This design was run with modified .lib files in place of the original ASAP7 PDK's. Gate delays, capacitances and power were changed (see the excerpt below), so these are not the results of the original ASAP7. The PDK's .lef, .gds and wire RC files are unchanged.

--- src/rtl/mdl_dmaseq_pkg.sv ---
// Shared state encoding and constants for the DMA bus-ownership sequencer.
package mdl_dmaseq_pkg;

  localparam logic [2:0] IDLE  = 3'd0;
  localparam logic [2:0] ARMED = 3'd1;
  localparam logic [2:0] REQ   = 3'd2;
  localparam logic [2:0] GRANT = 3'd3;
  localparam logic [2:0] OWN   = 3'd4;
  localparam logic [2:0] REL   = 3'd5;

  localparam logic [8:0] PAGE_LEN_FULL = 9'd256;
  localparam logic [7:0] TMO_SAT       = 8'hFF;

  typedef enum logic [2:0] {
    StIdle  = IDLE,
    StArmed = ARMED,
    StReq   = REQ,
    StGrant = GRANT,
    StOwn   = OWN,
    StRel   = REL
  } state_e;

  // A page length of zero encodes a full 256-word page.
  function automatic logic [8:0] page_words(input logic [7:0] len);
    return (len == 8'd0) ? PAGE_LEN_FULL : {1'b0, len};
  endfunction

endpackage

--- src/rtl/mdl_dmaseq_tmo.sv ---
// Saturating 8-bit bus-grant timeout counter; expire_o marks the enable on which
// the count of enables spent waiting reaches TMO_CYCLES.
module mdl_dmaseq_tmo
  import mdl_dmaseq_pkg::*;
#(
  parameter logic [7:0] TMO_CYCLES = 8'd200
) (
  input  logic clk_i,
  input  logic rst_i,
  input  logic ce_i,
  input  logic clr_i,
  input  logic run_i,
  output logic expire_o
);

  logic [7:0] cnt_q;

  always_ff @(posedge clk_i or posedge rst_i) begin
    if (rst_i) begin
      cnt_q <= 8'd0;
    end else if (ce_i) begin
      if (clr_i) begin
        cnt_q <= 8'd0;
      end else if (run_i && (cnt_q != TMO_SAT)) begin
        cnt_q <= cnt_q + 8'd1;
      end
    end
  end

  // The current enable counts as one, so compare against the incremented value.
  assign expire_o = run_i && (({1'b0, cnt_q} + 9'd1) == {1'b0, TMO_CYCLES});

endmodule

--- src/rtl/mdl_dmaseq.sv ---
// DMA bus-ownership sequencer: BR/BG/BGACK handshake per word, page word count.
// Optional grant timeout is built when DMASEQ_TIMEOUT_EN is defined.
module mdl_dmaseq
  import mdl_dmaseq_pkg::*;
#(
  parameter logic [7:0] TMO_CYCLES = 8'd200
) (
  input  logic       i_MCLK,
  input  logic       i_SYS_RST,
  input  logic       i_CLK4M_PCEN_n,
  input  logic       i_XFER_START,
  input  logic [7:0] i_PAGE_LEN,
  input  logic       i_ABORT,
  input  logic       i_BR_START_n,
  input  logic       i_DMA_WORD_END,
  input  logic       i_DMA_END,
  input  logic       i_BG_n,
  input  logic       i_AS_n,
  output logic       o_BR_n,
  output logic       o_BGACK_n,
  output logic       o_DMA_ACT,
  output logic [8:0] o_WORD_CNT,
  output logic       o_BUSY,
  output logic       o_XFER_DONE,
  output logic       o_XFER_ABT,
  output logic       o_BUS_TMO
);

  if (TMO_CYCLES == 8'd0) begin : g_bad_tmo
    $error("TMO_CYCLES must be in 1..255");
  end

  state_e     state_q;
  logic [8:0] cnt_q;
  logic       br_n_q, bgack_n_q, dma_act_q;
  logic       done_q, abt_q, tmo_q;
  logic       abt_pend_q, dma_end_q;
  logic       ce, tmo_expire, word_over;

  assign ce        = ~i_CLK4M_PCEN_n;
  assign word_over = i_DMA_WORD_END || (i_DMA_END && !dma_end_q);

`ifdef DMASEQ_TIMEOUT_EN
  logic tmo_clr, tmo_run;
  assign tmo_clr = (state_q == StArmed) && !i_ABORT && !i_BR_START_n;
  assign tmo_run = (state_q == StReq) || (state_q == StGrant);

  mdl_dmaseq_tmo #(
    .TMO_CYCLES(TMO_CYCLES)
  ) u_tmo (
    .clk_i   (i_MCLK),
    .rst_i   (i_SYS_RST),
    .ce_i    (ce),
    .clr_i   (tmo_clr),
    .run_i   (tmo_run),
    .expire_o(tmo_expire)
  );
`else
  assign tmo_expire = 1'b0;
`endif

  always_ff @(posedge i_MCLK or posedge i_SYS_RST) begin
    if (i_SYS_RST) begin
      state_q    <= StIdle;
      cnt_q      <= 9'd0;
      br_n_q     <= 1'b1;
      bgack_n_q  <= 1'b1;
      dma_act_q  <= 1'b0;
      done_q     <= 1'b0;
      abt_q      <= 1'b0;
      tmo_q      <= 1'b0;
      abt_pend_q <= 1'b0;
      dma_end_q  <= 1'b0;
    end else if (ce) begin
      done_q    <= 1'b0;
      abt_q     <= 1'b0;
      tmo_q     <= 1'b0;
      dma_end_q <= i_DMA_END;
      unique case (state_q)
        StIdle: begin
          abt_pend_q <= 1'b0;
          if (i_XFER_START) begin
            cnt_q   <= page_words(i_PAGE_LEN);
            state_q <= StArmed;
          end
        end
        StArmed: begin
          if (i_ABORT) begin
            abt_q   <= 1'b1;
            state_q <= StIdle;
          end else if (!i_BR_START_n) begin
            br_n_q  <= 1'b0;
            state_q <= StReq;
          end
        end
        // Abort outranks timeout, which outranks grant.
        StReq, StGrant: begin
          if (i_ABORT) begin
            br_n_q  <= 1'b1;
            abt_q   <= 1'b1;
            state_q <= StIdle;
          end else if (tmo_expire) begin
            br_n_q  <= 1'b1;
            tmo_q   <= 1'b1;
            cnt_q   <= 9'd0;
            state_q <= StIdle;
          end else if ((state_q == StReq) && !i_BG_n) begin
            state_q <= StGrant;
          end else if ((state_q == StGrant) && i_AS_n && !i_BG_n) begin
            br_n_q    <= 1'b1;
            bgack_n_q <= 1'b0;
            dma_act_q <= 1'b1;
            state_q   <= StOwn;
          end
        end
        StOwn: begin
          if (i_ABORT) begin
            abt_pend_q <= 1'b1;
          end
          if (word_over) begin
            bgack_n_q <= 1'b1;
            dma_act_q <= 1'b0;
            cnt_q     <= cnt_q - 9'd1;
            state_q   <= StRel;
          end
        end
        StRel: begin
          abt_pend_q <= 1'b0;
          if (cnt_q == 9'd0) begin
            done_q  <= 1'b1;
            state_q <= StIdle;
          end else if (abt_pend_q) begin
            abt_q   <= 1'b1;
            state_q <= StIdle;
          end else begin
            state_q <= StArmed;
          end
        end
        default: begin
          br_n_q    <= 1'b1;
          bgack_n_q <= 1'b1;
          dma_act_q <= 1'b0;
          state_q   <= StIdle;
        end
      endcase
    end
  end

  assign o_BR_n      = br_n_q;
  assign o_BGACK_n   = bgack_n_q;
  assign o_DMA_ACT   = dma_act_q;
  assign o_WORD_CNT  = cnt_q;
  assign o_BUSY      = (state_q != StIdle);
  assign o_XFER_DONE = done_q;
  assign o_XFER_ABT  = abt_q;
  assign o_BUS_TMO   = tmo_q;

endmodule

--- config.mk ---
export PLATFORM = asap7
export DESIGN_NAME = mdl_dmaseq
export DESIGN_NICKNAME = d
export VERILOG_FILES = /design/src/rtl/mdl_dmaseq_pkg.sv /design/src/rtl/mdl_dmaseq_tmo.sv /design/src/rtl/mdl_dmaseq.sv
export SDC_FILE = /design/constraint.sdc
export NUM_CORES = 1
export LEC_CHECK = 0
export ABC_CLOCK_PERIOD_IN_PS = 400
export BC_NLDM_LIB_FILES = /design/modified/asap7sc7p5t_AO_RVT_FF_nldm_211120.lib /design/modified/asap7sc7p5t_INVBUF_RVT_FF_nldm_220122.lib /design/modified/asap7sc7p5t_OA_RVT_FF_nldm_211120.lib /design/modified/asap7sc7p5t_SIMPLE_RVT_FF_nldm_211120.lib /design/modified/asap7sc7p5t_SEQ_RVT_FF_nldm_220123.lib
export BUFFER_PORTS_ARGS = -buffer_cell BUFx2_ASAP7_75t_R
export CORE_ASPECT_RATIO = 0.6
export CORE_MARGIN = 1
export CORE_UTILIZATION = 58
export CORNER = BC
export DETAILED_ROUTE_END_ITERATION = 10
export PLACE_DENSITY = 0.86
export RECOVER_POWER = 100
export REMOVE_ABC_BUFFERS = 1
export SLEW_MARGIN = 10
export SYNTH_ARGS = -nofsm -noshare
export SYNTH_HDL_FRONTEND = slang
export SYNTH_SLANG_ARGS = --single-unit
export TNS_END_PERCENT = 50
--- constraint.sdc ---
# times in ps, capacitances in fF
create_clock -name i_MCLK -period 400 [get_ports i_MCLK]
set_input_delay 40 -clock i_MCLK [delete_from_list [all_inputs] [get_ports i_MCLK]]
set_output_delay 40 -clock i_MCLK [all_outputs]
set_load 1 [all_outputs]
--- asap7_excerpts/config.mk ---
# Excerpt of asap7/config.mk
# The design's config.mk overrides what is set with ?=.
export DONT_USE_CELLS          = *x1p*_ASAP7* *xp*_ASAP7*
export DONT_USE_CELLS          += SDF* ICG*
export PLACE_DENSITY ?= 0.60
export MIN_ROUTING_LAYER       ?= M2
export MIN_CLK_ROUTING_LAYER   ?= M4
export MAX_ROUTING_LAYER       ?= M7
--- asap7_excerpts/tech.lef ---
# Excerpt of asap7/lef/asap7_tech_1x_201209.lef
LAYER M2
  TYPE ROUTING ;
  DIRECTION HORIZONTAL ;
  WIDTH 0.018 ;
  PITCH 0.045 0.036 ;
END M2
LAYER M3
  TYPE ROUTING ;
  DIRECTION VERTICAL ;
  PITCH 0.036 ;
  WIDTH 0.018 ;
END M3
LAYER M4
  TYPE ROUTING ;
  DIRECTION HORIZONTAL ;
  PITCH 0.048 ;
  WIDTH 0.024 ;
END M4
LAYER M5
  TYPE ROUTING ;
  DIRECTION VERTICAL ;
  PITCH 0.048 ;
  WIDTH 0.024 ;
END M5
LAYER M6
  TYPE ROUTING ;
  DIRECTION HORIZONTAL ;
  PITCH 0.064 ;
  WIDTH 0.032 ;
END M6
LAYER M7
  TYPE ROUTING ;
  DIRECTION VERTICAL ;
  PITCH 0.064 ;
  WIDTH 0.032 ;
  TYPE ROUTING ;
  DIRECTION VERTICAL ;
END M7
# Excerpt of asap7/lef/asap7sc7p5t_28_R_1x_220121a.lef
SITE asap7sc7p5t
  CLASS CORE ;
  SIZE 0.054 BY 0.270 ;
END asap7sc7p5t
--- asap7_excerpts/setRC.tcl ---
# Excerpt of asap7/setRC.tcl
# kohm/um and fF/um, for estimates until the routed wires are extracted.
set_layer_rc -layer M2 -resistance 4.62311E-02 -capacitance 1.84542E-01
set_layer_rc -layer M3 -resistance 3.63251E-02 -capacitance 1.53955E-01
set_layer_rc -layer M4 -resistance 2.03083E-02 -capacitance 1.89434E-01
set_layer_rc -layer M5 -resistance 1.93005E-02 -capacitance 1.71593E-01
set_layer_rc -layer M6 -resistance 1.18619E-02 -capacitance 1.76146E-01
set_layer_rc -layer M7 -resistance 1.25311E-02 -capacitance 1.47030E-01
set_wire_rc -signal -resistance 3.23151E-02 -capacitance 1.73323E-01
set_wire_rc -clock -resistance 5.13971E-02 -capacitance 1.44549E-01
--- asap7_excerpts/modified/cells.lib ---
/* Modified .lib (not the original ASAP7 values) */
/* Excerpt of the modified library that the flow read. It holds, for a selection of cell families,
   the type with the most instances after synthesis (run 1). It also covers part of the worst setup
   path after synthesis (run 1). Delay tables are given for some arcs of that path, cut to the rows
   and columns near its slews and loads. Where several tables fit an arc's edges, the slowest sets
   its delay; tables that set no delay on this path are left out. The other tables are samples, cut
   to their first index points. All files have the units and conditions of the first. Everything
   else is left out. */
/* /design/modified/asap7sc7p5t_AO_RVT_FF_nldm_211120.lib (modified) */
library (asap7sc7p5t_AO_RVT_FF_nldm_211120) {
  delay_model : table_lookup;
  capacitive_load_unit (1,ff);
  leakage_power_unit : "1pW";
  time_unit : "1ps";
  voltage_unit : "1V";
  input_threshold_pct_fall : 50;
  input_threshold_pct_rise : 50;
  nom_voltage : 0.77;
  output_threshold_pct_fall : 50;
  output_threshold_pct_rise : 50;
  slew_lower_threshold_pct_fall : 10;
  slew_lower_threshold_pct_rise : 10;
  slew_upper_threshold_pct_fall : 90;
  slew_upper_threshold_pct_rise : 90;
  lu_table_template (delay_template_7x7_x1) {
    variable_1 : input_net_transition;
    variable_2 : total_output_net_capacitance;
  }
  power_lut_template (power_template_7x7_x1) {
    variable_1 : input_transition_time;
    variable_2 : total_output_net_capacitance;
  }
  cell (AO21x1_ASAP7_75t_R) {
    area : 0.08748;
    leakage_power () {
      value : 233.743;
    }
    pin (Y) {
      direction : output;
      function : "(A1 * A2) + (B)";
      timing () {
        related_pin : "A1";
        timing_sense : positive_unate;
        timing_type : combinational;
        cell_rise (delay_template_7x7_x1) {
          index_1 ("5, 10, 20");
          index_2 ("0.72, 1.44, 2.88");
          values ( \
            "9.10607, 10.7859, 13.7949", \
            "9.75446, 11.4371, 14.442", \
            "10.828, 12.5414, 15.5783" \
          );
        }
      }
      internal_power () {
        related_pin : "B";
        when : "(!A1 * !A2)";
        rise_power (power_template_7x7_x1) {
          index_1 ("5, 10, 20");
          index_2 ("0.72, 1.44");
          values ( \
            "0.118335, 0.123902", \
            "0.112653, 0.117234", \
            "0.109326, 0.113478" \
          );
        }
      }
    }
    pin (A1) {
      direction : input;
      capacitance : 0.632408;
      rise_capacitance : 0.632408;
      fall_capacitance : 0.623829;
    }
    pin (A2) {
      direction : input;
      capacitance : 0.646856;
      rise_capacitance : 0.646856;
      fall_capacitance : 0.646681;
    }
    pin (B) {
      direction : input;
      capacitance : 0.647152;
      rise_capacitance : 0.639354;
      fall_capacitance : 0.647152;
    }
  }
}
/* /design/modified/asap7sc7p5t_INVBUF_RVT_FF_nldm_220122.lib (modified) */
library (asap7sc7p5t_INVBUF_RVT_FF_nldm_211120) {
  lu_table_template (delay_template_7x7_x1) {
    variable_1 : input_net_transition;
    variable_2 : total_output_net_capacitance;
  }
  power_lut_template (power_template_7x7_x1) {
    variable_1 : input_transition_time;
    variable_2 : total_output_net_capacitance;
  }
  cell (BUFx2_ASAP7_75t_R) {
    area : 0.0729;
    leakage_power () {
      value : 167.869;
    }
    pin (Y) {
      direction : output;
      function : "A";
    }
    pin (A) {
      direction : input;
      capacitance : 0.68091;
      rise_capacitance : 0.68091;
      fall_capacitance : 0.680513;
    }
  }
  cell (BUFx3_ASAP7_75t_R) {
    area : 0.08748;
    pin (Y) {
      direction : output;
      function : "A";
      timing () {
        related_pin : "A";
        timing_sense : positive_unate;
        timing_type : combinational;
        cell_fall (delay_template_7x7_x1) {
          index_1 ("5, 10");
          index_2 ("2.88, 5.76, 11.52");
          values ( \
            "10.615, 12.7066, 16.4008", \
            "11.8586, 13.945, 17.6407" \
          );
        }
      }
    }
    pin (A) {
      direction : input;
      capacitance : 0.818345;
      rise_capacitance : 0.818172;
      fall_capacitance : 0.818345;
    }
  }
  cell (BUFx6f_ASAP7_75t_R) {
    area : 0.1458;
    pin (Y) {
      direction : output;
      function : "A";
      timing () {
        related_pin : "A";
        timing_sense : positive_unate;
        timing_type : combinational;
        cell_rise (delay_template_7x7_x1) {
          index_1 ("10, 20, 40");
          index_2 ("5.76, 11.52");
          values ( \
            "11.1229, 13.3651", \
            "13.0901, 15.342", \
            "15.8013, 18.1097" \
          );
        }
      }
    }
    pin (A) {
      direction : input;
      capacitance : 1.57313;
      rise_capacitance : 1.57313;
      fall_capacitance : 1.56895;
    }
  }
  cell (INVx1_ASAP7_75t_R) {
    area : 0.04374;
    leakage_power () {
      value : 45.3365;
    }
    pin (Y) {
      direction : output;
      function : "!A";
      timing () {
        related_pin : "A";
        timing_sense : negative_unate;
        timing_type : combinational;
        cell_rise (delay_template_7x7_x1) {
          index_1 ("5, 10, 20");
          index_2 ("0.72, 1.44, 2.88");
          values ( \
            "3.03736, 4.19227, 6.45377", \
            "3.90171, 5.17572, 7.42704", \
            "5.12494, 6.81721, 9.48384" \
          );
        }
      }
      internal_power () {
        related_pin : "A";
        rise_power (power_template_7x7_x1) {
          index_1 ("5, 10, 20");
          index_2 ("0.72, 1.44, 2.88");
          values ( \
            "0.126452, 0.130234, 0.133337", \
            "0.121752, 0.124028, 0.126332", \
            "0.123394, 0.124283, 0.125025" \
          );
        }
      }
    }
    pin (A) {
      direction : input;
      capacitance : 0.642693;
      rise_capacitance : 0.642657;
      fall_capacitance : 0.642693;
    }
  }
}
/* /design/modified/asap7sc7p5t_OA_RVT_FF_nldm_211120.lib (modified) */
library (asap7sc7p5t_OA_RVT_FF_nldm_211120) {
  lu_table_template (delay_template_7x7_x1) {
    variable_1 : input_net_transition;
    variable_2 : total_output_net_capacitance;
  }
  cell (OA211x2_ASAP7_75t_R) {
    area : 0.11664;
    pin (Y) {
      direction : output;
      function : "(A1 * B * C) + (A2 * B * C)";
      timing () {
        related_pin : "A2";
        timing_sense : positive_unate;
        timing_type : combinational;
        cell_fall (delay_template_7x7_x1) {
          index_1 ("5, 10");
          index_2 ("1.44, 2.88");
          values ( \
            "14.9155, 16.7896", \
            "15.7835, 17.6502" \
          );
        }
      }
    }
    pin (A1) {
      direction : input;
      capacitance : 0.438344;
      rise_capacitance : 0.434678;
      fall_capacitance : 0.438344;
    }
    pin (A2) {
      direction : input;
      capacitance : 0.462039;
      rise_capacitance : 0.461754;
      fall_capacitance : 0.462039;
    }
    pin (B) {
      direction : input;
      capacitance : 0.353984;
      rise_capacitance : 0.353984;
      fall_capacitance : 0.348536;
    }
    pin (C) {
      direction : input;
      capacitance : 0.362281;
      rise_capacitance : 0.362281;
      fall_capacitance : 0.355705;
    }
  }
  cell (OAI21x1_ASAP7_75t_R) {
    area : 0.11664;
    leakage_power () {
      value : 179.486;
    }
    pin (Y) {
      direction : output;
      function : "(!A1 * !A2) + (!B)";
      timing () {
        related_pin : "B";
        timing_sense : negative_unate;
        timing_type : combinational;
        when : "(!A1 * A2)";
        cell_rise (delay_template_7x7_x1) {
          index_1 ("5, 10, 20, 40");
          index_2 ("0.72, 1.44, 2.88");
          values ( \
            "3.02525, 3.71458, 5.07393", \
            "3.86614, 4.74193, 6.19211", \
            "5.03117, 6.22238, 8.11712", \
            "6.61262, 8.23249, 10.817" \
          );
        }
      }
    }
    pin (A1) {
      direction : input;
      capacitance : 1.00376;
      rise_capacitance : 1.00376;
      fall_capacitance : 0.992185;
    }
    pin (A2) {
      direction : input;
      capacitance : 0.873925;
      rise_capacitance : 0.872864;
      fall_capacitance : 0.873925;
    }
    pin (B) {
      direction : input;
      capacitance : 1.1169;
      rise_capacitance : 1.1164;
      fall_capacitance : 1.1169;
    }
  }
}
/* /design/modified/asap7sc7p5t_SIMPLE_RVT_FF_nldm_211120.lib (modified) */
library (asap7sc7p5t_SIMPLE_RVT_FF_nldm_250407) {
  lu_table_template (delay_template_7x7) {
    variable_1 : input_net_transition;
    variable_2 : total_output_net_capacitance;
  }
  cell (AND3x1_ASAP7_75t_R) {
    area : 0.08748;
    cell_leakage_power : 156.692;
    leakage_power () {
      value : 156.692;
    }
    pin (Y) {
      direction : output;
      function : "(A * B * C)";
      timing () {
        related_pin : "A";
        timing_sense : positive_unate;
        timing_type : combinational;
        cell_rise (delay_template_7x7) {
          index_1 ("5, 10, 20");
          index_2 ("0.72, 1.44");
          values ( \
            "8.49823, 9.87941", \
            "9.17573, 10.5492", \
            "10.5187, 11.8994" \
          );
        }
      }
    }
    pin (A) {
      direction : input;
      capacitance : 0.757854;
      rise_capacitance : 0.75681;
      fall_capacitance : 0.757854;
    }
    pin (B) {
      direction : input;
      capacitance : 0.710439;
      rise_capacitance : 0.710439;
      fall_capacitance : 0.69748;
    }
    pin (C) {
      direction : input;
      capacitance : 0.748684;
      rise_capacitance : 0.748684;
      fall_capacitance : 0.734834;
    }
  }
  cell (NAND2x1_ASAP7_75t_R) {
    area : 0.08748;
    cell_leakage_power : 130.711;
    leakage_power () {
      value : 130.711;
    }
    pin (Y) {
      direction : output;
      function : "(!A) + (!B)";
      timing () {
        related_pin : "A";
        timing_sense : negative_unate;
        timing_type : combinational;
        cell_rise (delay_template_7x7) {
          index_1 ("5, 10, 20");
          index_2 ("0.72, 1.44");
          values ( \
            "7.28964, 9.17177", \
            "8.83034, 10.7237", \
            "11.5566, 13.8094" \
          );
        }
      }
    }
    pin (A) {
      direction : input;
      capacitance : 1.00345;
      rise_capacitance : 1.00345;
      fall_capacitance : 0.972138;
    }
    pin (B) {
      direction : input;
      capacitance : 1.00491;
      rise_capacitance : 1.00341;
      fall_capacitance : 1.00491;
    }
  }
  cell (NOR2x1_ASAP7_75t_R) {
    area : 0.08748;
    cell_leakage_power : 105.508;
    leakage_power () {
      value : 105.508;
    }
    pin (Y) {
      direction : output;
      function : "(!A * !B)";
      timing () {
        related_pin : "A";
        timing_sense : negative_unate;
        timing_type : combinational;
        cell_fall (delay_template_7x7) {
          index_1 ("5, 10, 20");
          index_2 ("0.72, 1.44");
          values ( \
            "6.61821, 8.31336", \
            "8.05086, 9.76277", \
            "10.2301, 12.4002" \
          );
        }
      }
    }
    pin (A) {
      direction : input;
      capacitance : 1.05676;
      rise_capacitance : 1.02117;
      fall_capacitance : 1.05676;
    }
    pin (B) {
      direction : input;
      capacitance : 1.07106;
      rise_capacitance : 1.07106;
      fall_capacitance : 1.06916;
    }
  }
  cell (OR3x1_ASAP7_75t_R) {
    area : 0.08748;
    cell_leakage_power : 157.991;
    leakage_power () {
      value : 157.991;
    }
    pin (Y) {
      direction : output;
      function : "(A) + (B) + (C)";
    }
    pin (A) {
      direction : input;
      capacitance : 0.496808;
      rise_capacitance : 0.496808;
      fall_capacitance : 0.495875;
    }
    pin (B) {
      direction : input;
      capacitance : 0.466022;
      rise_capacitance : 0.45711;
      fall_capacitance : 0.466022;
    }
    pin (C) {
      direction : input;
      capacitance : 0.491164;
      rise_capacitance : 0.481204;
      fall_capacitance : 0.491164;
    }
  }
  cell (OR4x1_ASAP7_75t_R) {
    area : 0.10206;
    pin (Y) {
      direction : output;
      function : "(A) + (B) + (C) + (D)";
      timing () {
        related_pin : "C";
        timing_sense : positive_unate;
        timing_type : combinational;
        cell_fall (delay_template_7x7) {
          index_1 ("5, 10, 20");
          index_2 ("1.44, 2.88");
          values ( \
            "15.0624, 17.6028", \
            "15.5377, 18.0809", \
            "16.4899, 19.0333" \
          );
        }
      }
    }
    pin (A) {
      direction : input;
      capacitance : 0.499267;
      rise_capacitance : 0.499267;
      fall_capacitance : 0.498089;
    }
    pin (B) {
      direction : input;
      capacitance : 0.46637;
      rise_capacitance : 0.457629;
      fall_capacitance : 0.46637;
    }
    pin (C) {
      direction : input;
      capacitance : 0.465374;
      rise_capacitance : 0.455746;
      fall_capacitance : 0.465374;
    }
    pin (D) {
      direction : input;
      capacitance : 0.479137;
      rise_capacitance : 0.468669;
      fall_capacitance : 0.479137;
    }
  }
  cell (TIEHIx1_ASAP7_75t_R) {
    area : 0.04374;
    cell_leakage_power : 2.34373;
    leakage_power () {
      value : 2.34373;
    }
    pin (H) {
      direction : output;
      function : "1";
    }
  }
}
/* /design/modified/asap7sc7p5t_SEQ_RVT_FF_nldm_220123.lib (modified) */
library (asap7sc7p5t_SEQ_RVT_FF_nldm_220123) {
  lu_table_template (delay_template_7x7) {
    variable_1 : input_net_transition;
    variable_2 : total_output_net_capacitance;
  }
  power_lut_template (passive_power_template_7x1) {
    variable_1 : input_transition_time;
  }
  cell (DFFASRHQNx1_ASAP7_75t_R) {
    area : 0.37908;
    leakage_power () {
      value : 415.663;
    }
    pin (QN) {
      direction : output;
      function : "IQN";
      timing () {
        related_pin : "CLK";
        timing_sense : non_unate;
        timing_type : rising_edge;
        cell_rise (delay_template_7x7) {
          index_1 ("5, 10");
          index_2 ("1.44, 2.88, 5.76");
          values ( \
            "34.4044, 39.3596, 47.5859", \
            "35.7008, 40.6584, 48.883" \
          );
        }
      }
    }
    pin (CLK) {
      direction : input;
      capacitance : 0.412585;
      rise_capacitance : 0.412585;
      fall_capacitance : 0.412426;
      internal_power () {
        when : "(!D * !RESETN * !SETN * !QN)";
        rise_power (passive_power_template_7x1) {
          index_1 ("5, 10, 20");
          values ( \
            "0.250875, 0.247245, 0.243729" \
          );
        }
      }
    }
    pin (D) {
      direction : input;
      capacitance : 0.511212;
      rise_capacitance : 0.511212;
      fall_capacitance : 0.508819;
    }
    pin (RESETN) {
      direction : input;
      capacitance : 0.658385;
      rise_capacitance : 0.658385;
      fall_capacitance : 0.656248;
    }
    pin (SETN) {
      direction : input;
      capacitance : 0.954857;
      rise_capacitance : 0.95293;
      fall_capacitance : 0.954857;
    }
    ff (IQN,IQNN) {
      clear : "!SETN";
      clocked_on : "CLK";
      next_state : "!D";
      preset : "!RESETN";
    }
  }
}
Results with the modified .lib:
; ---- Cells and area after synthesis (run 1), for the excerpt's cell types
[synth_cells_by_type]
columns = cell_type, n, total_area_um2
row1 = INVx1, 23, 1.006
row2 = DFFASRHQNx1, 19, 7.203
row3 = AO21x1, 12, 1.050
row4 = OAI21x1, 7, 0.816
row5 = NAND2x1, 7, 0.612
row6 = NOR2x1, 7, 0.612
row7 = OR3x1, 7, 0.612
row8 = AND3x1, 6, 0.525
row9 = OA211x2, 5, 0.583
row10 = BUFx2, 4, 0.292
row11 = OR4x1, 3, 0.306
row12 = BUFx3, 3, 0.262
row13 = BUFx6f, 2, 0.292
row14 = TIEHIx1, 1, 0.044
row15 = types not in the excerpt (19), 42, 4.724
row16 = all cells, 148, 18.939

; ---- Slew, load and delay along the worst setup path after synthesis (run 1)
; Ideal clock, no wire load.
[synth_path_start]
kind = register to register
launch_clk_at_ps = 0.0
[synth_path_arcs]
columns = cell_type, arc, edge_in_out, input_transition_ps, load_cap_fF, arc_delay_ps
row1 = DFFASRHQNx1, CLK -> QN, rise -> rise, 0.0, 3.33, 39.3
row2 = BUFx6f, A -> Y, rise -> rise, 25.5, 6.44, 14.1
row3 = NOR2x1, A -> Y, rise -> fall, 7.9, 0.46, 6.8
row4 = OA211x2, A2 -> Y, fall -> fall, 6.9, 0.40, 13.9
row5 = OR5x1, C -> Y, fall -> fall, 5.8, 0.82, 16.4
row6 = BUFx3, A -> Y, fall -> fall, 6.4, 4.72, 12.3
row7 = OR4x1, C -> Y, fall -> fall, 8.6, 2.74, 17.7
row8 = OAI21x1, B -> Y, fall -> rise, 10.8, 0.51, 3.7
[synth_capture]
arrival_ps = 124.2
required_time_ps = 387.4
slack_ps = 263.2

Results with the modified .lib:
==> results of run 1 <==
-- worst paths after layout --
check | startpoint | end | depth (start not counted)
max | state_q[1] | o_BUSY | 3
max reg2reg | state_q[1] | state_q[2] | 6
min reg2reg | o_DMA_ACT | o_DMA_ACT | 1
min in group asynchronous | i_SYS_RST | o_WORD_CNT[3] | 2
min | i_DMA_END | dma_end_q | 2
max in group asynchronous | i_SYS_RST | o_BGACK_n | 2
-- final cells by class --
cell class	instances	share of cell area
sequential	19	0.323
timing repair buffer	32	0.105
clock inverter	1	0.00262
multi-input combinational	93	0.431
tie	20	0.0393
inverter	24	0.0471
clock buffer	3	0.00982
tap	32	0.0419
-- synthesized netlist by cell type (4+ instances only) --
cell,n
INVx1,23
DFFASRHQNx1,19
AO21x1,12
NAND2x1,7
NOR2x1,7
OAI21x1,7
OR3x1,7
AND3x1,6
AND2x2,5
AND4x1,5
AO32x1,5
OA211x2,5
OA21x2,5
BUFx2,4
-- flip-flops by register name, indices dropped and copies added (netlist names) --
| register | flops |
|---|---|
| state_q | 3 |
| o_DMA_ACT | 1 |
| dma_end_q | 1 |
| o_XFER_DONE | 1 |
| o_BR_n | 1 |
| o_WORD_CNT | 9 |
| abt_pend_q | 1 |
| o_XFER_ABT | 1 |
| o_BGACK_n | 1 |
-- worst max-delay path: stages, from the launching register on --
cell and delay [ps]:
DFFASRHQNx1 64, AND3x1 31, INVx1 20, BUFx2 16
-- power groups by stage --
stage	combinational, W	clock [W]	sequential, W
floorplan	0.000155	0	0.000124
global placement	0.000193	0	0.000129
detailed placement	0.000197	0	0.000131
CTS	0.000198	0.0000279	0.000129
global route	0.000206	0.0000297	0.000133
finish	0.000197	0.0000279	0.000130
-- kinds of logic (layout without fill, tap and decap cells) --
| group | Yosys count | count (layout) | share of synthesized area |
|---|---|---|---|
| AOI/OAI and AO/OA | 45 | 45 | 0.266 |
| buffers and inverters | 34 | 60 | 0.107 |
| DFF | 19 | 19 | 0.380 |
| and+or+nand+nor | 48 | 48 | 0.242 |
| other | 2 | 20 | 0.00462 |
-- per-layer routing --
metal	up-vias	wire, um	global-route usage
M7	-	0	0
M6	0	0	0
M5	0	21	0.0241
M4	24	59	0.0441
M3	138	175	0.151
M2	825	141	0.191
M1	588	-	-
-- metrics by stage --
| stage | power, W | hold WS (ps) | setup slack [ps] | area [sq um] |
|---|---|---|---|---|
| 2_1_floorplan | 0.000279 | 28.6 | 245 | 18.8 |
| 3_3_place_gp | 0.000323 | 29.7 | 238 | 22.0 |
| 3_5_place_dp | 0.000328 | 30.3 | 234 | 22.0 |
| 4_1_cts | 0.000355 | 22.3 | 220 | 22.3 |
| 5_1_grt | 0.000369 | 21.5 | 196 | 22.3 |
| 6_report | 0.000355 | 22.4 | 200 | 22.3 |
==> impl_results.md, run 1 <==
- Sw Ratio: 0.511
- 1st-iter DRT viols: 50
- Non-Filler Instances: 224
- Total GRT Usage: 0.0832
- Synth Flop Type: DFFASRHQNx1
- Sinks on Clock Net: 19
- Final hold vios: 0
- Total gr overflow: 0
- Yosys reg bits: 19
- Initial Utilization: 0.597
- FMAX: 5000 MHz
- Clk root buf: BUFx2
- CORE AREA: 31.7 sq um
- Area contributors post-synth: DFFASRHQNx1 (38%), AO21x1 (5.5%), INVx1 (5.3%), OAI21x1 (4.3%), NAND2x1 (3.2%)
- Wire length per cell: 1.77 um
- Warnings, synthesis: 1
- Psw: 0.000182 W
- Die area: 60.3 sq um
- Reg power frac: 0.366
- CTS tree: done
- Drt drc: 0
- Cells after DPL: 220
- CTS H-tree lvls: 1
- Area grow syn2layout: 17.6%
- Post-route ant nets: 0
- Number of core rows: 16
- Setup TNS: 0 ps
- RSZ-0062 raised after global routing: no
- Post-synth top area share: 0.380
- Clock power share: 0.079
- # nets final: 211
- LEAKAGE: 22.4 nW
- Post-layout util: 0.702
- FFs w/ async S/R, synth: 1.00
- TritonCTS Buffers: 3
- Routed vias: 1575
- Worst hold path class: primary input to flip-flop
- Dpl hpwl: 318 um
- Vias per cell: 7.03
- First-pass GRT wire length: 649 um
- DRT Wirelength: 397 um
- Post-synth top area cell: DFFASRHQNx1
- Worst Setup End Kind: output pin
- Num ports: 34
- Critical path type: flip-flop to output pin
- Commonest non-fill, non-tap cell in the layout: BUFx2
- Flop2flop setup slack: 213 ps
- Maxcap violations: 0
- Multi-input logic area: 9.61 sq um
- Ratio of final minimum period to clock period: 0.500
- Least-Margin Pin Slew: 69.4 ps
- Sequential fraction of the synthesis area: 0.380
- Setup bufs post-CTS: 0
- Bufs on Longest Clock Path: 2
- Gpl congestion: 0.518
- Crit path DAT: 160 ps
- Clock latency on the worst-skew pair: 26 ps
- VDD IR max: 3.52 mV
- Status: completed
- Slew margin rel.: 0.783
- Reg clk slew, reported paths: 18 ps
- Cell Area, Synth: 18.9 sq um
- CTS resizes: 0
- Worst setup SP type: flip-flop
- Clock Skew: 1.99 ps
- 1st-pass router iterations: 4
- Final setup viols: 0
- Largest net degree at the start of global routing: 20
- Die height: 6.43 um
- Combinational share of power: 0.555
- Share of cells above drive strength 1: 0.281
- Hold_buf cts: 0
- Avg Inst Size Synth: 0.128 sq um
- Critical path required time: 360 ps
- FF+latch area: 7.20 sq um
- Final Critical Period: 200 ps
- Diodes inserted: 0
- Count of final max-slew check failures: 0
- DIE WIDTH: 9.38 um
- Post-synthesis cell count: 148
- IO Port Bufs: 32
- Internal Power: 0.000174 W
- # fillers: 155
- Commonest cells after routing, fill and taps aside: BUFx2 (35), INVx1 (24), DFFASRHQNx1 (19), TIEHIx1 (19), AO21x1 (12)
- Synth cell types: 33
- Crit Path Max Fanout: 15
- Power Dens Cells: 15900 nW/um^2
- Vias in the first global route: 1443
(Power assumes the default switching activity.)
==> run 2: changes to the inputs <==
ABC_CLOCK_PERIOD_IN_PS = 185   (was 400)
CORE_UTILIZATION = 54   (was 58)
PLACE_DENSITY = 0.81   (was 0.86)
clock period = 185 ps   (was 400 ps; I/O delays follow)
Results with the modified .lib:
==> run 2 against run 1 <==
Wire length is 4.0% higher; critical endpoint is now o_DMA_ACT; critical path depth up 3; highest routed layer unchanged; largest cell class unchanged; cell area rose by 1.4%.
==> impl_results.md, run 2 (synthesis gave the netlist of run 1 again) <==
- Worst setup SP type: flip-flop
- Routed vias: 1590 (+0.95%)
- 1st-pass router iterations: 4 (unchanged)
- Status: completed
- Worst hold path class: primary input to asynchronous set/reset pin
- Die area: 63.5 sq um (+5.4%)
- 1st-iter DRT viols: 47 (-6.0%)
- Share of cells above drive strength 1: 0.301 (+0.0198)
- Commonest cells after routing, fill and taps aside: BUFx2 (39), INVx1 (23), DFFASRHQNx1 (19), TIEHIx1 (19), AO21x1 (12)
- LEAKAGE: 22.9 nW (+2.2%)
- Multi-input logic area: 9.61 sq um (unchanged)
- Total GRT Usage: 0.0843 (+0.00119)
- M4 wirelength from detailed routing: 58 um (-1.7%)
- Slew margin rel.: 0.793 (+0.00994)
- DRT Wirelength: 413 um (+4.0%)
- Dpl hpwl: 326 um (+2.5%)
- FF+latch area: 7.20 sq um (unchanged)
- Critical path required time: 198 ps (-162 ps)
- Vias in the first global route: 1475 (+2.2%)
- Final hold vios: 0 (unchanged)
- Setup TNS: 0 ps (unchanged)
- DIE WIDTH: 9.65 um (+2.9%)
- Largest net degree at the start of global routing: 20 (unchanged)
- Non-Filler Instances: 228 (+1.8%)
- FMAX: 6260 MHz
- Final Critical Period: 160 ps
- Total gr overflow: 0 (unchanged)
- Sinks on Clock Net: 19 (unchanged)
- Max reg flops: 9 (unchanged)
- Power Dens Cells: 34400 nW/um^2 (+120%)
- Setup bufs post-CTS: 0 (unchanged)
- Count of final max-slew check failures: 0 (unchanged)
- Bufs on Longest Clock Path: 2 (unchanged)
- Critical path type: flip-flop to flip-flop
- Reg clk slew, reported paths: 18 ps (about the same)
- Hold slack final: 0.773 ps (-21.6 ps)
- # nets final: 215 (+1.9%)
- TritonCTS Buffers: 3 (unchanged)
- Critical path's largest stage delay: 46 ps (-18 ps)
- Gpl congestion: 0.545 (+5.3%)
- Post-route ant nets: 0 (unchanged)
- Worst Setup End Kind: flip-flop
- Final setup viols: 0 (unchanged)
- Highest-delay cell along the critical path: DFFASRHQNx1
- CTS tree: done
- RSZ-0062 raised after global routing: no
- Wire length per cell: 1.81 um (+2.2%)
- Die height: 6.59 um (+2.5%)
- Commonest non-fill, non-tap cell in the layout: BUFx2
- Maxcap violations: 0 (unchanged)
- Crit path DAT: 173 ps (+13 ps)
- Worst path cell trace: AND3x1, INVx2, NOR2x1, OR5x1, OR4x1, OAI21x1
- CTS H-tree lvls: 1 (unchanged)
- CORE AREA: 32.9 sq um (+3.7%)
- Vias per cell: 6.97 (-0.82%)
- Clock latency on the worst-skew pair: 26 ps (about the same)
- First-pass GRT wire length: 666 um (+2.6%)
- VDD IR max: 8.10 mV (+130%)
- M3 WL: 184 um (+5.1%)
- Clock Skew: 2.84 ps (+0.845 ps)
- Crit Path Max Fanout: 15 (unchanged)
- Ratio of final minimum period to clock period: 0.863
- Cells after DPL: 223 (+1.4%)
- Diodes inserted: 0 (unchanged)
- Clk root buf: BUFx2
- # fillers: 186 (+20%)
- Number of core rows: 16 (unchanged)
- Wire length on M2: 144 um (+2.1%)
- Initial Utilization: 0.576 (-0.0212)
- Least-Margin Pin Slew: 66.3 ps (-3.18 ps)
- Area grow syn2layout: 19.2%
- Drt drc: 0 (unchanged)
- IO Port Bufs: 32 (unchanged)
- Num ports: 34 (unchanged)
==> run 2: stage by stage <==
step / area, sq um / util / worst slack [ps] / total power (W)
2_1_floorplan: 18.8 / - / 29.5 / 0.000604
3_3_place_gp: 22.3 / 0.678 / 41.2 / 0.000709
3_5_place_dp: 22.3 / 0.678 / 37.7 / 0.000719
4_1_cts: 22.6 / 0.686 / 34.6 / 0.000778
5_1_grt: 22.6 / 0.687 / 22.7 / 0.000812
6_report: 22.6 / 0.687 / 25.3 / 0.000778
==> run 2: worst paths after layout <==
| check | start | to | slack (ps) | cells past startpoint |
|---|---|---|---|---|
| worst max-delay path | state_q[0] | o_DMA_ACT | 25 | 6 |
| worst min-delay path | i_SYS_RST | o_WORD_CNT[3] | 0.8 | 2 |
| worst max register to register | state_q[0] | o_DMA_ACT | 25 | 6 |
| worst min register to register | o_DMA_ACT | o_DMA_ACT | 31 | 1 |
| max in group asynchronous | i_SYS_RST | o_BGACK_n | 151 | 2 |
| min in group i_MCLK | i_PAGE_LEN[4] | o_WORD_CNT[4] | 2 | 3 |
==> run 2: power by group <==
part           total [W]  switching (W)  internal (W)  leakage (nW)
Sequential      0.000254      0.0000735      0.000181          4.76
Clock          0.0000590      0.0000442     0.0000149         0.297
Combinational   0.000464       0.000280      0.000184          17.9
==> run 2: layer usage <==
| layer | global-route usage | vias up | part of all wire |
|---|---|---|---|
| M1 | - | 596 | - |
| M2 | 0.199 | 828 | 0.35 |
| M3 | 0.151 | 138 | 0.45 |
| M4 | 0.0346 | 28 | 0.14 |
| M5 | 0.0324 | 0 | 0.061 |
| M6 | 0 | 0 | 0 |
| M7 | 0 | - | 0 |
==> run 2: timing repair <==
item | CTS | global route
resized for setup | 0 | 0
hold buffers | 0 | 1
endpoints found under the hold margin | 0 | 1
==> run 2: layout make-up <==
| class | instances | area share |
|---|---|---|
| clock buffers | 3 | 0.00968 |
| flip-flops and latches | 19 | 0.319 |
| multi-input cells | 93 | 0.425 |
| tie cells | 20 | 0.0387 |
| well taps | 32 | 0.0413 |
| inverters | 24 | 0.0471 |
| clock inverters | 1 | 0.00258 |
| repair buffers | 36 | 0.116 |
==> run 2: critical path, delay by kind of cell (launching register included) <==
family                 cells  cell delay, ps
DFF                        1              46
buffers and inverters      1              15
AOI/OAI and AO/OA          1               4
and+or+nand+nor            4              78
==> run 3: changes to the inputs <==
ABC_AREA = 1   (was unset)
CORE_UTILIZATION = 56   (was 54)
PLACE_DENSITY = 0.82   (was 0.81)
Results with the modified .lib:
==> run 3 against run 2 <==
Utilization is 0.81 points higher; combinational power is 27% higher; sequential power hardly changed; synthesized area is 15% higher; fmax is 5.1% higher; register-to-register slack better by 19 ps; die area is 8.1% higher; power is 15% higher; global-route usage is 0.17 points lower; cell area is 13% higher; largest cell class unchanged.
==> impl_results.md, run 3 <==
- CTS H-tree lvls: 1 (unchanged)
- Setup TNS: 0 ps (unchanged)
- CORE AREA: 36.7 sq um (+12%)
- Num ports: 34 (unchanged)
- Dpl hpwl: 342 um (+4.8%)
- Clock Skew: 2.26 ps (-0.580 ps)
- Commonest cells after routing, fill and taps aside: INVx1 (36), BUFx2 (35), OAI21x1 (31)
- Reg2reg start: state_q[1]
- Yosys reg bits: 19 (unchanged)
- Count of final max-slew check failures: 0 (unchanged)
- RSZ-0062 raised after global routing: no
- Die area: 68.7 sq um (+8.1%)
- Drt drc: 0 (unchanged)
- DRT Wirelength: 430 um (+4.1%)
- TritonCTS Buffers: 3 (unchanged)
- Total GRT Usage: 0.0826 (-0.00171)
- LEAKAGE: 26.3 nW (+15%)
- Vias in the first global route: 1616 (+9.6%)
- Crit Path Max Fanout: 13 (-2)
- Total gr overflow: 0 (unchanged)
- Status: completed
- Power Dens Cells: 35200 nW/um^2 (+2.2%)
- 1st-iter DRT viols: 25 (-47%)
- Share of cells above drive strength 1: 0.270 (-0.0306)
- IO Port Bufs: 32 (unchanged)
- First-pass GRT wire length: 709 um (+6.5%)
- 1st-pass router iterations: 2 (-2)
- DIE WIDTH: 10.1 um (+4.2%)
- Post-route ant nets: 0 (unchanged)
- Psw: 0.000480 W (+21%)
- Initial Utilization: 0.594 (+0.0180)
- FF+latch area: 7.20 sq um (unchanged)
- Final setup viols: 0 (unchanged)
- FMAX: 6580 MHz (+5.1%)
- Wire length per cell: 1.61 um (-11%)
- Critical path type: flip-flop to output pin
- Die height: 6.83 um (+3.7%)
- Worst hold path class: primary input to flip-flop
- Least-Margin Pin Slew: 61.3 ps (-5.00 ps)
- Warnings, synthesis: 1 (unchanged)
- Commonest non-fill, non-tap cell in the layout: INVx1
- Max reg flops: 9 (unchanged)
- Final hold vios: 0 (unchanged)
- FFs w/ async S/R, synth: 1.00 (unchanged)
- M4 wirelength from detailed routing: 51 um (-12%)
- Sequential fraction of the synthesis area: 0.331 (-0.0496)
- Hold_buf cts: 0 (unchanged)
- Cell Area, Synth: 21.8 sq um (+15%)
- Maxcap violations: 0 (unchanged)
- Clock power share: 0.062 (-0.014)
- Count leader, synth: INVx1
- # fillers: 224 (+20%)
- Post-synth top area cell: DFFASRHQNx1
- Sw Ratio: 0.536 (+0.0244)
- Combinational share of power: 0.654 (+0.057)
- # nets final: 252 (+17%)
- Hold slack final: 1.76 ps (+0.989 ps)
- Bufs on Longest Clock Path: 2 (unchanged)
- Wire length on M2: 175 um (+22%)
- Avg Inst Size Synth: 0.119 sq um (-7.0%)
- Ratio of final minimum period to clock period: 0.821 (-0.0417)
- Worst Setup End Kind: output pin
- Internal Power: 0.000417 W (+9.6%)
- M3 WL: 181 um (-1.6%)
- CTS resizes: 0 (unchanged)
- Number of core rows: 17 (+1)
- Post-synth top area share: 0.331 (-0.0496)
- Worst slack, placed: 45.8 ps (+8.07 ps)
- Slew margin rel.: 0.809 (+0.0156)
- Clk root buf: BUFx2
- Area contributors post-synth: DFFASRHQNx1 (33%), OAI21x1 (17%), AO21x1 (8.8%), INVx1 (6.8%), AND3x1 (4.4%)
- Largest net degree at the start of global routing: 20 (unchanged)
- Hold Crit Start: i_PAGE_LEN[6]
- Diodes inserted: 0 (unchanged)
- Area grow syn2layout: 17.0%
- Vias per cell: 6.63 (-4.9%)
- Min setup slack post-route: 33.1 ps (+7.72 ps)
- CTS tree: done
- VDD IR max: 9.47 mV (+17%)
- Critical path required time: 167 ps (-32 ps)
- Crit path DAT: 133 ps (-40 ps)
- Synth cell types: 32 (-3.0%)
- Post-synthesis cell count: 183 (+24%)
- Routed vias: 1771 (+11%)
- Critical Path Source: state_q[1]
- Worst setup SP type: flip-flop
- Reg power frac: 0.284 (-0.043)
- Synth top cells by count: INVx1 (34), OAI21x1 (31), AO21x1 (22), DFFASRHQNx1 (19), AND3x1 (11)
- Final Critical Period: 152 ps (-7.72 ps)
- Clock latency on the worst-skew pair: 25 ps (about the same)
- Reg clk slew, reported paths: 16 ps (-2 ps)
- Sinks on Clock Net: 19 (unchanged)
- Multi-input logic area: 11.9 sq um (+24%)
- Gpl congestion: 0.522 (-4.2%)
- Setup bufs post-CTS: 0 (unchanged)
- Synth Flop Type: DFFASRHQNx1
- Flop2flop setup slack: 44 ps (+19 ps)
==> run 3: cell count changes after synthesis, sizes merged, moves of 3 or more <==
cell	delta
AND2	+5
OR3	-4
OAI21	+24
AND4	-3
AO32	-5
OA211	-5
OR4	+3
AND3	+5
AO21	+10
INV	+15
BUF	-5
==> run 3: kinds of logic after synthesis <==
group / share of synthesized area
AO/OA/AOI/OAI: 0.317
AND/OR/NAND/NOR: 0.230
buffers and inverters: 0.111
flip-flops: 0.331
other: 0.00402
XOR/XNOR: 0.00736
==> run 3: critical path: stages (launching register included) <==
cell	delay [ps]
DFFASRHQNx1	57
AND3x1	25
INVx3	11
BUFx2	13
==> run 3: power by group through the flow <==
stage	Clock (W)	Sequential, W	Combinational, W
final	0.0000556	0.000255	0.000587
after global routing	0.0000606	0.000259	0.000622
after CTS	0.0000560	0.000254	0.000594
after detailed placement	0	0.000257	0.000591
after global placement	0	0.000256	0.000589
after floorplan	0	0.000250	0.000485
==> run 3: metal layers <==
layer	track usage	part of all wire
M2	0.213	0.41
M3	0.141	0.42
M4	0.0270	0.12
M5	0.0258	0.051
M6	0	0
M7	0	0
==> run 3: final cells by class <==
cell class                      count  area share
Sequential cell                    19       0.283
Multi-Input combinational cell    118       0.467
Timing Repair Buffer               33      0.0950
Tap cell                           34      0.0389
Tie cell                           20      0.0343
Clock buffer                        3     0.00858
Clock inverter                      1     0.00172
Inverter                           39      0.0721
==> run 3: final timing paths <==
kind | end | cells past startpoint
max in group asynchronous | o_BGACK_n | 2
hold / removal | o_WORD_CNT[6] | 3
setup reg to reg | o_WORD_CNT[3] | 5
setup / recovery | o_BUSY | 3
min in group asynchronous | o_WORD_CNT[6] | 2
hold reg to reg | o_DMA_ACT | 3
==> run 3: metrics by stage <==
| step | power (W) | area (sq um) | utilization | instances |
|---|---|---|---|---|
| finish | 0.000897 | 25.5 | 0.695 | 267 |
| global route | 0.000941 | 25.5 | 0.695 | 267 |
| CTS | 0.000905 | 25.7 | 0.700 | 267 |
| detailed placement | 0.000849 | 25.4 | 0.693 | 263 |
| global placement | 0.000845 | 25.4 | 0.693 | 263 |
| floorplan | 0.000735 | 22.0 | - | 196 |
